`config.mk`:
```
export PLATFORM = ihp-sg13g2
export DESIGN_NAME = apb_master_bridge
export DESIGN_NICKNAME = d
export VERILOG_FILES = /design/src/rtl/godson_apb_pkg.sv /design/src/rtl/apb_master_bridge.sv
export SDC_FILE = /design/constraint.sdc
export NUM_CORES = 1
export LEC_CHECK = 0
export BUFFER_PORTS_ARGS = -buffer_cell sg13g2_buf_4
export CORE_MARGIN = 20
export CORE_UTILIZATION = 40
export CTS_CLUSTER_DIAMETER = 50
export DETAILED_ROUTE_END_ITERATION = 6
export MAX_ROUTING_LAYER = Metal4
export PLACE_DENSITY = 0.78
export SYNTH_ARGS = -nofsm -noshare
export SYNTH_HDL_FRONTEND = slang
export SYNTH_SLANG_ARGS = --single-unit
```
`constraint.sdc`:
```
create_clock -name apb_pclk -period 5 [get_ports apb_pclk]
set_clock_uncertainty 0.2 [all_clocks]
set_input_delay 0.75 -clock apb_pclk [delete_from_list [all_inputs] [get_ports apb_pclk]]
set_output_delay 0.75 -clock apb_pclk [all_outputs]
set_load 0.05 [all_outputs]
```
`src/rtl/godson_apb_pkg.sv`:
```
// Shared definitions for the APB master bridge.
//   apb_state_e : bridge FSM states (IDLE, SETUP, ACCESS, RESP)
//   SEL_LSB/MSB : address field that picks the target slave
//   SLV_NUM     : number of slave select lines
//   slave_sel() : one-hot decode of the slave field
package godson_apb_pkg;

    localparam int unsigned SEL_LSB = 16;
    localparam int unsigned SEL_MSB = 18;
    localparam int unsigned SEL_W   = SEL_MSB - SEL_LSB + 1;
    localparam int unsigned SLV_NUM = 8;

    typedef enum logic [1:0] {
        StIdle   = 2'd0,
        StSetup  = 2'd1,
        StAccess = 2'd2,
        StResp   = 2'd3
    } apb_state_e;

    function automatic logic [SLV_NUM-1:0] slave_sel(input logic [SEL_W-1:0] idx);
        logic [SLV_NUM-1:0] one;
        one = {{(SLV_NUM - 1){1'b0}}, 1'b1};
        return one << idx;
    endfunction

endpackage

```
`src/rtl/apb_master_bridge.sv`:
```
// Single-outstanding command-to-APB3 master bridge.
// Ports:
//   apb_pclk, rst               : clock, asynchronous active-high reset
//   cmd_valid/ready/write/addr/wdata : command channel (accepted only in IDLE)
//   rsp_valid/ready/rdata/err   : response channel (held in RESP until consumed)
//   apb_psel/paddr/pwrite/penable/pwdata : APB request outputs
//   apb_prdata/pready/pslverr   : APB completion inputs
// A wait counter aborts an ACCESS phase after TIMEOUT stalled cycles (0 disables).
module apb_master_bridge
    import godson_apb_pkg::*;
#(
    parameter int unsigned ADDR_W  = 32,
    parameter int unsigned DATA_W  = 32,
    parameter int unsigned TIMEOUT = 255
) (
    input  logic               apb_pclk,
    input  logic               rst,
    input  logic               cmd_valid,
    output logic               cmd_ready,
    input  logic               cmd_write,
    input  logic [ADDR_W-1:0]  cmd_addr,
    input  logic [DATA_W-1:0]  cmd_wdata,
    output logic               rsp_valid,
    input  logic               rsp_ready,
    output logic [DATA_W-1:0]  rsp_rdata,
    output logic               rsp_err,
    output logic [SLV_NUM-1:0] apb_psel,
    output logic [ADDR_W-1:0]  apb_paddr,
    output logic               apb_pwrite,
    output logic               apb_penable,
    output logic [DATA_W-1:0]  apb_pwdata,
    input  logic [DATA_W-1:0]  apb_prdata,
    input  logic               apb_pready,
    input  logic               apb_pslverr
);

    localparam int unsigned CNT_W = (TIMEOUT > 0) ? $clog2(TIMEOUT + 1) : 1;

    apb_state_e          r_state;
    apb_state_e          w_state_next;
    logic [ADDR_W-1:0]   r_paddr;
    logic                r_pwrite;
    logic [DATA_W-1:0]   r_pwdata;
    logic [CNT_W-1:0]    r_wait_cnt;
    logic [DATA_W-1:0]   r_rsp_rdata;
    logic                r_rsp_err;

    logic                w_cmd_fire;
    logic [CNT_W:0]      w_wait_inc;
    logic                w_timeout;
    logic                w_rsp_load;
    logic [DATA_W-1:0]   w_rsp_rdata;
    logic                w_rsp_err;
    logic [SLV_NUM-1:0]  w_psel;

    assign cmd_ready   = (r_state == StIdle) && !rst;
    assign w_cmd_fire  = cmd_valid && cmd_ready;

    // Extra top bit flags the counter is at all-ones, so it saturates instead of wrapping.
    assign w_wait_inc  = {1'b0, r_wait_cnt} + (CNT_W + 1)'(1);
    // Fires when this stalled cycle would bring the count up to TIMEOUT.
    assign w_timeout   = (TIMEOUT != 0) && (w_wait_inc == (CNT_W + 1)'(TIMEOUT));

    always_comb begin
        w_state_next = r_state;
        w_rsp_load   = 1'b0;
        w_rsp_rdata  = '0;
        w_rsp_err    = 1'b0;
        unique case (r_state)
            StIdle: begin
                if (w_cmd_fire) w_state_next = StSetup;
            end
            StSetup: begin
                w_state_next = StAccess;
            end
            StAccess: begin
                // pready takes priority over a timeout in the same cycle.
                if (apb_pready) begin
                    w_rsp_load   = 1'b1;
                    w_rsp_err    = apb_pslverr;
                    w_rsp_rdata  = (!r_pwrite && !apb_pslverr) ? apb_prdata : '0;
                    w_state_next = StResp;
                end else if (w_timeout) begin
                    w_rsp_load   = 1'b1;
                    w_rsp_err    = 1'b1;
                    w_state_next = StResp;
                end
            end
            StResp: begin
                if (rsp_ready) w_state_next = StIdle;
            end
            default: w_state_next = StIdle;
        endcase
    end

    always_ff @(posedge apb_pclk or posedge rst) begin
        if (rst) begin
            r_state     <= StIdle;
            r_paddr     <= '0;
            r_pwrite    <= 1'b0;
            r_pwdata    <= '0;
            r_wait_cnt  <= '0;
            r_rsp_rdata <= '0;
            r_rsp_err   <= 1'b0;
        end else begin
            r_state <= w_state_next;
            if (w_cmd_fire) begin
                r_paddr    <= cmd_addr;
                r_pwrite   <= cmd_write;
                r_pwdata   <= cmd_wdata;
                r_wait_cnt <= '0;
            end else if (r_state == StAccess && !apb_pready && !w_wait_inc[CNT_W]) begin
                r_wait_cnt <= w_wait_inc[CNT_W-1:0];
            end
            if (w_rsp_load) begin
                r_rsp_rdata <= w_rsp_rdata;
                r_rsp_err   <= w_rsp_err;
            end
        end
    end

    // Select is decoded from state, so reset drops it without waiting for a clock.
    always_comb begin
        w_psel = '0;
        if (r_state == StSetup || r_state == StAccess) begin
            w_psel = slave_sel(r_paddr[SEL_MSB:SEL_LSB]);
        end
    end

    assign apb_psel    = w_psel;
    assign apb_penable = (r_state == StAccess);
    assign apb_paddr   = r_paddr;
    assign apb_pwrite  = r_pwrite;
    assign apb_pwdata  = r_pwdata;
    assign rsp_valid   = (r_state == StResp);
    assign rsp_rdata   = r_rsp_rdata;
    assign rsp_err     = r_rsp_err;

endmodule

```
`ihp-sg13g2_excerpts/config.mk`:
```
# From ihp-sg13g2/config.mk (excerpt)
# The design's config.mk overrides what is set with ?=.
export DONT_USE_CELLS += \
sg13g2_lgcp_1 \
sg13g2_sighold \
sg13g2_slgcp_1 \
sg13g2_dfrbp_2
export IO_PLACER_V ?= Metal2
export IO_PLACER_H ?= Metal3
export CORE_MARGIN ?= 17.5
export PLACE_DENSITY ?= 0.65
export MIN_ROUTING_LAYER    ?= Metal2
export MAX_ROUTING_LAYER    ?= Metal5
```
`ihp-sg13g2_excerpts/tech.lef`:
```
# From ihp-sg13g2/lef/sg13g2_tech.lef (excerpt)
LAYER Metal1
  TYPE ROUTING ;
  DIRECTION HORIZONTAL ;
  PITCH 0.42 ;
  WIDTH 0.16 ;
END Metal1
LAYER Metal2
  TYPE ROUTING ;
  DIRECTION VERTICAL ;
  PITCH 0.48 ;
  WIDTH 0.20 ;
END Metal2
LAYER Metal3
  TYPE ROUTING ;
  DIRECTION HORIZONTAL ;
  PITCH 0.42 ;
  WIDTH 0.20 ;
END Metal3
LAYER Metal4
  TYPE ROUTING ;
  DIRECTION VERTICAL ;
  PITCH 0.48 ;
  WIDTH 0.20 ;
END Metal4
LAYER Metal5
  TYPE ROUTING ;
  DIRECTION HORIZONTAL ;
  PITCH 0.42 ;
  WIDTH 0.20 ;
END Metal5
# From ihp-sg13g2/lef/sg13g2_stdcell.lef (excerpt)
SITE CoreSite
  CLASS CORE ;
  SIZE 0.48 BY 3.78 ;
END CoreSite
```
`ihp-sg13g2_excerpts/setRC.tcl`:
```
# From ihp-sg13g2/setRC.tcl (excerpt)
# kohm/um and pF/um, for estimates until the routed wires are extracted.
set_layer_rc -layer Metal2 -resistance 2.53519E-03 -capacitance 1.69121E-04
set_layer_rc -layer Metal3 -resistance 1.54329E-03 -capacitance 1.82832E-04
set_layer_rc -layer Metal4 -resistance 6.31424E-04 -capacitance 1.66454E-04
set_layer_rc -layer Metal5 -resistance 6.84051E-04 -capacitance 8.57431E-05
set_wire_rc -signal -resistance 2.07259E-03 -capacitance 1.73072E-04
set_wire_rc -clock -resistance 2.48603E-03 -capacitance 1.44812E-04
```
`ihp-sg13g2_excerpts/cells.lib`:
```
/* Parts of the Liberty data used for synthesis and timing (excerpt, values as in the source).
   Cells: for some kinds of gate, the type with the most total area after synthesis of the first
   run. It also covers part of the worst setup path after synthesis of the first run. Some of that
   path's arcs have their delay table, with only the index points near the path's slews and loads.
   Everything else is left out. */
/* ihp-sg13g2/lib/sg13g2_stdcell_typ_1p20V_25C.lib */
library (sg13g2_stdcell_typ_1p20V_25C) {
  delay_model : table_lookup;
  capacitive_load_unit (1,pf);
  leakage_power_unit : "1pW";
  time_unit : "1ns";
  voltage_unit : "1V";
  nom_temperature : 25;
  nom_voltage : 1.2;
  operating_conditions (sg13g2_stdcell_typ_1p20V_25C) {
    process : 1;
    temperature : 25;
    voltage : 1.2;
  }
  lu_table_template (TIMING_DELAY_7x7ds1) {
    variable_1 : input_net_transition;
    variable_2 : total_output_net_capacitance;
  }
  cell (sg13g2_a21o_1) {
    area : 12.7008;
    cell_leakage_power : 158.296;
    pin (X) {
      direction : "output";
      function : "((A1*A2)+B1)";
    }
    pin (A1) {
      direction : "input";
      capacitance : 0.00271758;
    }
    pin (A2) {
      direction : "input";
      capacitance : 0.00280734;
    }
    pin (B1) {
      direction : "input";
      capacitance : 0.00263163;
    }
  }
  cell (sg13g2_dfrbpq_1) {
    area : 48.9888;
    cell_leakage_power : 510.516;
    pin (Q) {
      direction : "output";
      function : "IQ";
    }
    pin (CLK) {
      direction : "input";
      capacitance : 0.00276968;
    }
    pin (D) {
      direction : "input";
      capacitance : 0.00141962;
    }
    pin (RESET_B) {
      direction : "input";
      capacitance : 0.00508666;
    }
    ff (IQ,IQN) {
      clear : "RESET_B'";
      clocked_on : "CLK";
      next_state : "D";
    }
  }
  cell (sg13g2_mux2_1) {
    area : 18.144;
    cell_leakage_power : 246.339;
    pin (X) {
      direction : "output";
      function : "(!S*A0)+(S*A1)";
    }
    pin (A0) {
      direction : "input";
      capacitance : 0.00278055;
    }
    pin (A1) {
      direction : "input";
      capacitance : 0.00288461;
    }
    pin (S) {
      direction : "input";
      capacitance : 0.00505031;
    }
  }
  cell (sg13g2_nor3_1) {
    area : 9.072;
    pin (Y) {
      direction : "output";
      function : "!(A+B+C)";
      timing () {
        related_pin : "C";
        timing_sense : negative_unate;
        timing_type : combinational;
        cell_rise (TIMING_DELAY_7x7ds1) {
          index_1 ("0.0186, 0.0966");
          index_2 ("0.0234, 0.039, 0.0648");
          values ( \
            "0.255903, 0.392517, 0.618077", \
            "0.28532, 0.42247, 0.648649" \
          );
        }
      }
    }
    pin (A) {
      direction : "input";
      capacitance : 0.00301098;
    }
    pin (B) {
      direction : "input";
      capacitance : 0.00302226;
    }
    pin (C) {
      direction : "input";
      capacitance : 0.00289876;
    }
  }
}
```
; ---- After elaboration in Yosys (flattened, before gate mapping)
; Index checks and enable logic that the tools add are counted.
[word_totals]
ff_bits = 108
output_inout_bits = 109
wordCells = 46
[op_classes]
add_sub_neg = 1
eq_ne = 7
shifts = 1
mux = 16
n_reduce_logical = 14
[op_table]
columns = operator, n
row1 = two-way mux 32 bit, 3
row2 = two-way mux 8 bit, 3
row3 = "adder 8 x 1 -> 9 bit, second input constant", 1
row4 = "== test 9 x 8 -> 1 bit, second input constant", 1
row5 = two-way mux 2 bit, 4
row6 = case mux 2 bit (4 select lines), 1
row7 = "<< shifter 1 x 3 -> 8 bit, first input constant", 1
row8 = logical AND 1 bit, 5
row9 = logical NOT 1 bit, 5
row10 = two-way mux 1 bit, 5
row11 = "== test 2 bit, second input constant", 2
row12 = "!= test 3 x 1 -> 1 bit, second input constant", 1
row13 = AND reduction 3 bit, 1
row14 = "== test 2 x 1 -> 1 bit, second input constant", 1
row15 = logical NOT 2 bit, 1
row16 = "!= test 2 x 1 -> 1 bit, second input constant", 1
row17 = "!= test 2 bit, second input constant", 1
row18 = nonzero test 2 bit, 1
row19 = logical OR 1 bit, 1

; ---- Depth between registers and ports, before layout
; Gate-level depths: netlist of the first run.
[depth]
word_depth = 5
depth_mapped = 7
mapped_depth_nobuf = 5

; ---- Worst setup path before layout of the first run
; OpenSTA, ideal clock, no wires.
[synth_timing]
path_kind = input -> output
startpoint = input port rst
endpoint = output port cmd_ready
arrival_time_ns = 1.231
path_slack_ns = 2.819
stages = 1
path_buffers = 0
path_cell_list = nor3_1
[synth_between]
elab_chain_cells = 2
[synth_lines]
columns = element, line_no
row1 = start: declaration, apb_master_bridge.sv:17  ; input logic rst,
row2 = logical NOT 1 bit (no line), n/a
row3 = logical AND 1 bit, apb_master_bridge.sv:56  ; assign cmd_ready = (r_state == StIdle) && !rst;
row4 = end: declaration, apb_master_bridge.sv:19  ; output logic cmd_ready,
; No other way between the ends.

; ---- Worst setup path after layout of the first run
[layout_timing]
startpoint = register r_state[1]
endpoint = output port apb_psel[0]
[layout_between]
elab_chain_cells = 3
[layout_lines]
columns = element, line_no
row1 = start: declaration, apb_master_bridge.sv:39  ; apb_state_e r_state;
row2 = start signal: assignment, apb_master_bridge.sv:98  ; r_state <= StIdle;
row3 = start signal: assignment, apb_master_bridge.sv:106  ; r_state <= w_state_next;
row4 = == test 2 x 1 -> 1 bit / == test 2 bit (equally long branches), apb_master_bridge.sv:125  ; if (r_state == StSetup || r_state == StAccess) begin
row5 = logical OR 1 bit *, apb_master_bridge.sv:125
row6 = two-way mux 8 bit *, apb_master_bridge.sv:125
row7 = end: declaration, apb_master_bridge.sv:27  ; output logic [SLV_NUM-1:0] apb_psel,
; Mark *: on every way between the ends. The rest lies on a longest branch, timed or not.

; ---- Use of the excerpt's cells after synthesis of the first run
[synth_cells_by_type]
columns = lib_cell, n, total_area_um2
row1 = dfrbpq_1, 108, 5290.8
row2 = mux2_1, 67, 1215.6
row3 = a21o_1, 34, 431.8
row4 = nor3_1, 4, 36.3
row5 = other types (27), 114, 1133.9
row6 = all cells, 327, 8108.4

; ---- Worst setup path after synthesis of the first run, arc by arc
; OpenSTA, ideal clock, no wires.
[synth_launch]
path_kind = input -> output
port_arrival_ns = 0.7500
[synth_path_arcs]
columns = lib_cell, arc, edges, in_slew_ns, fanout, load_pF, arc_delay_ns, t_out_ns
row1 = nor3_1, C -> Y, fall -> rise, 0.0000, 1, 0.0500, 0.4815, 1.2315
[synth_path_end]
arrival_time_ns = 1.2315
required_time_ns = 4.0500
path_slack_ns = 2.8185

==> results of run 1 <==
[per-layer routing]
metal / wire length (um) / GRT usage (%) / share of wire [%]
Metal2: 9560 / 18.1 / 50
Metal3: 9180 / 13.2 / 48
Metal4: 327 / 0.202 / 1.7
Metal5: 0 / - / 0
[power groups by stage]
stage / Combinational [mW] / Clock, mW / Sequential (mW)
6_report: 1.64 / 0.725 / 1.92
5_1_grt: 1.71 / 0.767 / 1.96
4_1_cts: 1.66 / 0.740 / 1.93
3_5_place_dp: 1.65 / 0 / 1.93
3_3_place_gp: 1.63 / 0 / 1.92
2_1_floorplan: 0.400 / 0 / 2.51
[per-stage QoR]
stage | hold slack, ns | utilization [%]
after floorplan | 0.0801 | -
after global placement | 0.100 | 57.9
after detailed placement | 0.105 | 57.9
after CTS | 0.113 | 61.9
after global routing | 0.121 | 61.9
final | 0.109 | 61.9
[cell usage after synthesis]
cell and number:
mux2_1 67, or3_1 1, or2_1 1, a21o_1 34, buf_4 7, nand2_2 1, xor2_1 1, a22oi_1 3
nor4_2 1, nor2_2 1, o21ai_1 6, buf_8 4, nor2b_2 1, nor2_1 10, and2_1 34, a21oi_1 8
nand2b_2 1, nand3_1 1, a221oi_1 1, inv_1 8, nand3b_1 1, buf_1 4, dfrbpq_1 108, and4_1 1
nand4_1 3, xnor2_1 1, nand2_1 6, nor4_1 2, nor3_1 4, nand2b_1 3, nor2b_1 3
[cell type report]
class	count	area share (%)
inverters	8	0.364
clock buffers	17	6.26
multi-input cells	196	21.3
clock inverters	4	0.182
repair buffers	246	27.7
flip-flops and latches	108	44.2
[state kept, by name (all words and copies together), names as in the netlist]
name and count:
rsp_err 1, rsp_rdata 32, r_wait_cnt 8, apb_pwrite 1, apb_pwdata 32, r_state 2, apb_paddr 32
[worst register-to-register path, stage delays in order (launching register included)]
cell,delay [ns]
dfrbpq_1,0.23
and4_1,0.21
nand4_1,0.20
a21o_1,0.21
buf_1,0.15
buf_1,0.16
buf_1,0.16
buf_1,0.13
a21o_1,0.12
[kinds of logic after synthesis]
logic type	after synthesis
DFF	108
and+or+nand+nor	75
muxes	67
AOI/OAI and AO/OA	52
buffers and inverters	23
xor gates and xnor gates	2
[worst paths after layout]
check | cells after the start | end
min reg2reg | 1 | rsp_rdata[1]
max reg2reg | 8 | rsp_rdata[30]
max | 4 | apb_psel[0]
min | 1 | rsp_rdata[1]
max in group asynchronous | 6 | rsp_rdata[29]
min in group asynchronous | 2 | apb_paddr[21]
==> results.py, run 1 <==
metrics = {
    "worst_setup_path": {
        "crit_path_end_kind": "output port",
        "path_class": "reg -> out",
        "cp_max_fo": 7,
        "cp.arrival_ns": 1.21,
        "path_cells": "xor2_1, nand2b_1, nor3_1, buf_4",
        "critPathMaxStageDelay_ns": 0.27,
        "startpoint": "r_state[1]",
        "reg2reg_slack_ns": 3.13,
        "worstPathRequired_ns": 4.05,
        "rr_startpoint": "r_wait_cnt[5]",
        "crit_path_start_kind": "register",
        "path_delay_family": "simple AND/OR/NAND/NOR gates",
        "path_buf_inv": 1,
        "cpMaxStageDelayCell": "dfrbpq_1",
    },
    "power": {
        "switchingPower_mw": 1.40,
        "power_mw": 4.28,
        "ir_drop_v": 0.00460,
        "swShare_pct": 32.6,
        "total_leakage_power_nw": 580,
        "pwr-share-comb_pct": 38.2,
        "pwr-share-clk_pct": 16.9,
        "internal-power_mw": 2.89,
        "p_seq_share_pct": 44.8,
        "powerDensity_nw_per_um2": 358,
    },
    "synthesis": {
        "ys_seq_elements": 108,
        "yosysUniqueCellTypes": 31,
        "syn_avg_cell_area_um2": 24.8,
        "yosys.area.top_type": "dfrbpq_1",
        "synth_comb_area_leader": "multiplexers",
        "yosys_warnings": 1,
        "synth_fp_nets": 430,
        "syn-cell-area_um2": 8110,
        "synth_xor_area_share_pct": 0.358,
        "synth.area.top_cells": "dfrbpq_1 65%, mux2_1 15%, a21o_1 5.3%",
        "yosysSeqAreaShare_pct": 65.3,
        "synthCells": 327,
        "synth-compound-area-share_pct": 7.47,
        "synth_simple_gate_area_share_pct": 8.62,
        "synth_top_area_share_pct": 65.3,
        "synth_mux_area_share_pct": 15.0,
    },
    "cells_and_area": {
        "final_cell_mix": "211 x buf_4, 108 x dfrbpq_1, 67 x mux2_1",
        "multiInputGateArea_um2": 2550,
        "synthToLayoutAreaGrowth_pct": 47.6,
        "drive_gt1_share_pct": 40.2,
        "final_cells": 579,
        "fin_nets": 680,
        "fill_cells": 906,
        "num_antenna_cells": 0,
        "final_common_cell": "buf_4",
        "seq_area_um2": 5290,
        "final_area_um2": 12000,
    },
    "global_route": {
        "grt_first_pass_wirelength_mm": 28.6,
        "overflow": 0,
        "groute.usage.overall_pct": 10.8,
        "grt_max_degree": 17,
        "antenna_found_initial": 0,
        "grt_pass1_vias": 3759,
    },
    "detailed_routing": {
        "drc": 0,
        "first_iter_violations": 130,
        "vias_per_cell": 5.63,
        "wire_per_inst_um": 32.9,
        "first_pass_iters": 4,
        "wl_mm": 19.1,
        "vias": 3261,
        "postRouteAntennaNets": 0,
    },
    "sta": {
        "tightest_slew_ns": 0.277,
        "setup_tns_ns": 0,
        "rsz0062_at_grt": "false",
        "timing.final.crit_period_ns": 2.16,
        "min_period_over_period_pct": 43.3,
        "finalHoldViolCount": 0,
        "timing.slew.headroom_pct": 88.9,
        "fmax_mhz": 462,
        "drv_fanout": 1,
        "finalMaxSlewViolations": 0,
        "setup_viol": 0,
        "fin_ws_ns": 2.84,
    },
    "floorplanning": {
        "taps": 0,
        "initial_core_util_pct": 41.9,
        "row_count": 36,
        "dieHeight_um": 182,
        "ios": 212,
        "die_w_um": 182,
        "die_area_um2": 33300,
        "core_area_um2": 19300,
    },
    "cts": {
        "post_cts.repair.setup_buffers": 0,
        "clock_latency_ns": 0.29,
        "htreeDepth": 4,
        "cts_tree": "done",
        "cts_buffer_depth": 2,
        "cts_made_buffers": 17,
        "cts-root-buf": "buf_8",
        "path_clk_slew_ns": 0.03,
        "cts_resized": 0,
        "clock-sinks": 108,
        "hold_buffers": 0,
    },
    "place": {
        "dp_hpwl_mm": 16.0,
        "gp_congestion": 0.755,
        "place_area_um2": 11200,
        "dp_slack_ns": 2.67,
        "dp.cells": 558,
        "buffer_ports.inserted": 211,
    },
    "worst_hold_path": {
        "hold_path.startpoint": "rsp_rdata[1]",
        "hold_path_class": "reg -> reg",
    },
    "flow_run": {
        "maxCapViolCount": 0,
    },
    "run_status": {
        "status": "finished with violations",
        "violations": "max-fanout violations",
    },
}
No activity file was read; power rests on OpenSTA's default activity.
==> run 2, diff against run 1 <==
PLACE_DENSITY = 0.81   (was 0.78)
clock period = 1.9 ns   (was 5 ns; I/O delays follow)
==> run 2 against run 1 <==
The run still ends with max-fanout violations unresolved. Flip-flop and latch count unchanged. Power rose to 2.7 times the previous value. Core utilization up 7.0 points. Global-route usage increased by 1.8 points. Largest power group unchanged.
==> results.py, run 2 (same netlist as run 1, synthesis figures left out) <==
metrics = {
    "floorplanning": {
        "taps": 0,
        "die_w_um": 182,
        "core_area_um2": 19300,
        "initial_core_util_pct": 41.9,
        "row_count": 36,
        "ios": 212,
        "dieHeight_um": 182,
        "die_area_um2": 33300,
    },
    "global_route": {
        "overflow": 0,
        "antenna_found_initial": 0,
        "grt_pass1_vias": 4070,
        "groute.usage.overall_pct": 12.6,
        "grt_first_pass_wirelength_mm": 33.1,
        "grt_max_degree": 17,
    },
    "worst_setup_path": {
        "crit_path_end_kind": "output port",
        "worstPathRequired_ns": 1.41,
        "crit_path_start_kind": "register",
        "cp_max_fo": 7,
        "path_class": "reg -> out",
        "cp.arrival_ns": 1.22,
    },
    "place": {
        "dp_slack_ns": 0.332,
        "gp_congestion": 0.765,
        "dp_hpwl_mm": 16.3,
        "buffer_ports.inserted": 211,
    },
    "power": {
        "total_leakage_power_nw": 536,
        "internal-power_mw": 7.70,
        "power_mw": 11.5,
        "p_seq_share_pct": 44.2,
        "swShare_pct": 32.9,
        "powerDensity_nw_per_um2": 862,
        "pwr-share-comb_pct": 39.2,
        "ir_drop_v": 0.0101,
        "pwr-share-clk_pct": 16.6,
        "switchingPower_mw": 3.78,
    },
    "cells_and_area": {
        "synthToLayoutAreaGrowth_pct": 64.3,
        "drive_gt1_share_pct": 36.6,
        "final_common_cell": "buf_4",
        "fin_nets": 763,
        "num_antenna_cells": 0,
        "fin_util_pct": 68.9,
        "final_cell_mix": "214 x buf_4, 108 x dfrbpq_1, 79 x dlygate4sd3_1",
    },
    "sta": {
        "finalHoldViolCount": 0,
        "rsz0062_at_grt": "false",
        "timing.slew.headroom_pct": 88.6,
        "setup_viol": 0,
        "fin_ws_ns": 0.195,
        "finalMaxSlewViolations": 0,
        "timing.hold.ws_ns": 0.0163,
        "fmax_mhz": 586,
        "timing.final.crit_period_ns": 1.71,
        "setup_tns_ns": 0,
        "drv_fanout": 1,
        "tightest_slew_ns": 0.287,
        "min_period_over_period_pct": 89.8,
    },
    "cts": {
        "htreeDepth": 4,
        "cts_made_buffers": 17,
        "clock_latency_ns": 0.30,
        "cts_resized": 0,
        "cts_buffer_depth": 2,
        "cts-root-buf": "buf_8",
        "cts_tree": "done",
        "path_clk_slew_ns": 0.03,
        "post_cts.repair.setup_buffers": 0,
        "clock-sinks": 108,
    },
    "detailed_routing": {
        "dr.max_layer_used": "Metal4",
        "wl_mm": 22.5,
        "postRouteAntennaNets": 0,
        "drc": 0,
        "first_iter_violations": 180,
        "wl_metal4_um": 517,
        "wire_per_inst_um": 34.0,
        "wl_metal3_mm": 9.50,
        "routedLengthmetal2_mm": 12.5,
        "vias": 3649,
        "first_pass_iters": 4,
        "vias_per_cell": 5.51,
    },
    "flow_run": {
        "maxCapViolCount": 0,
    },
    "worst_hold_path": {
        "hold_path_class": "in -> reg",
    },
    "run_status": {
        "status": "finished with violations",
        "violations": "max-fanout violations",
    },
}
## run 2: cell types whose count changed in the layout (fill, tap and decap cells not counted)
cell,before,now
dlygate4sd3_1,0,79
inv_2,0,1
buf_1,35,31
inv_1,12,11
buf_2,0,5
buf_4,211,214
## run 2: through the flow
stage               std cells  cell area (um^2)
global placement          561             11300
floorplan                 327              8110
global route              662             13300
finish                    662             13300
CTS                       657             13200
detailed placement        562             11300
## run 2: layer usage
metal	track usage [%]	vias up
Metal5	-	-
Metal4	0.229	0
Metal3	13.3	79
Metal2	24.0	1679
Metal1	-	1891
## run 2: power groups by stage
stage          sequential, mW  combinational (mW)  clock (mW)
2_1_floorplan            6.59                1.05           0
3_3_place_gp             5.04                4.33           0
3_5_place_dp             5.08                4.38           0
4_1_cts                  5.07                4.49        1.93
5_1_grt                  5.18                4.71        2.02
6_report                 5.08                4.50        1.91
## run 2: path summary, 6_finish.rpt
path                            depth (start not counted)            from  slack, ns             end
min in group asynchronous                               3             rst       0.16   apb_paddr[16]
worst max register to register                          7      r_state[0]       0.40   rsp_rdata[22]
worst max-delay path                                    4      r_state[1]       0.19     apb_psel[4]
max in group asynchronous                               4             rst       0.91  apb_pwdata[25]
worst min-delay path                                    3  apb_prdata[25]       0.02   rsp_rdata[25]
worst min register to register                          1   rsp_rdata[23]       0.11   rsp_rdata[23]
## run 2: critical path, stage by stage (launching register included)
cell	delay (ns)
dfrbpq_1	0.26
xor2_1	0.18
nand2_1	0.15
nor3_1	0.15
buf_4	0.18
## run 2: final cells by class
class / count / area, um^2
Clock buffer: 17 / 749
Clock inverter: 4 / 21.8
Fill cell: 775 / 6010
Inverter: 8 / 45.4
Multi-Input combinational cell: 196 / 2550
Sequential cell: 108 / 5290
Timing Repair Buffer: 329 / 4670
## run 2: what timing repair did
| action | 4_1_cts | 5_1_grt |
|---|---|---|
| setup endpoints to repair | 0 | 0 |
| hold buffers | 74 | 5 |
| hold endpoints to repair | 74 | 5 |
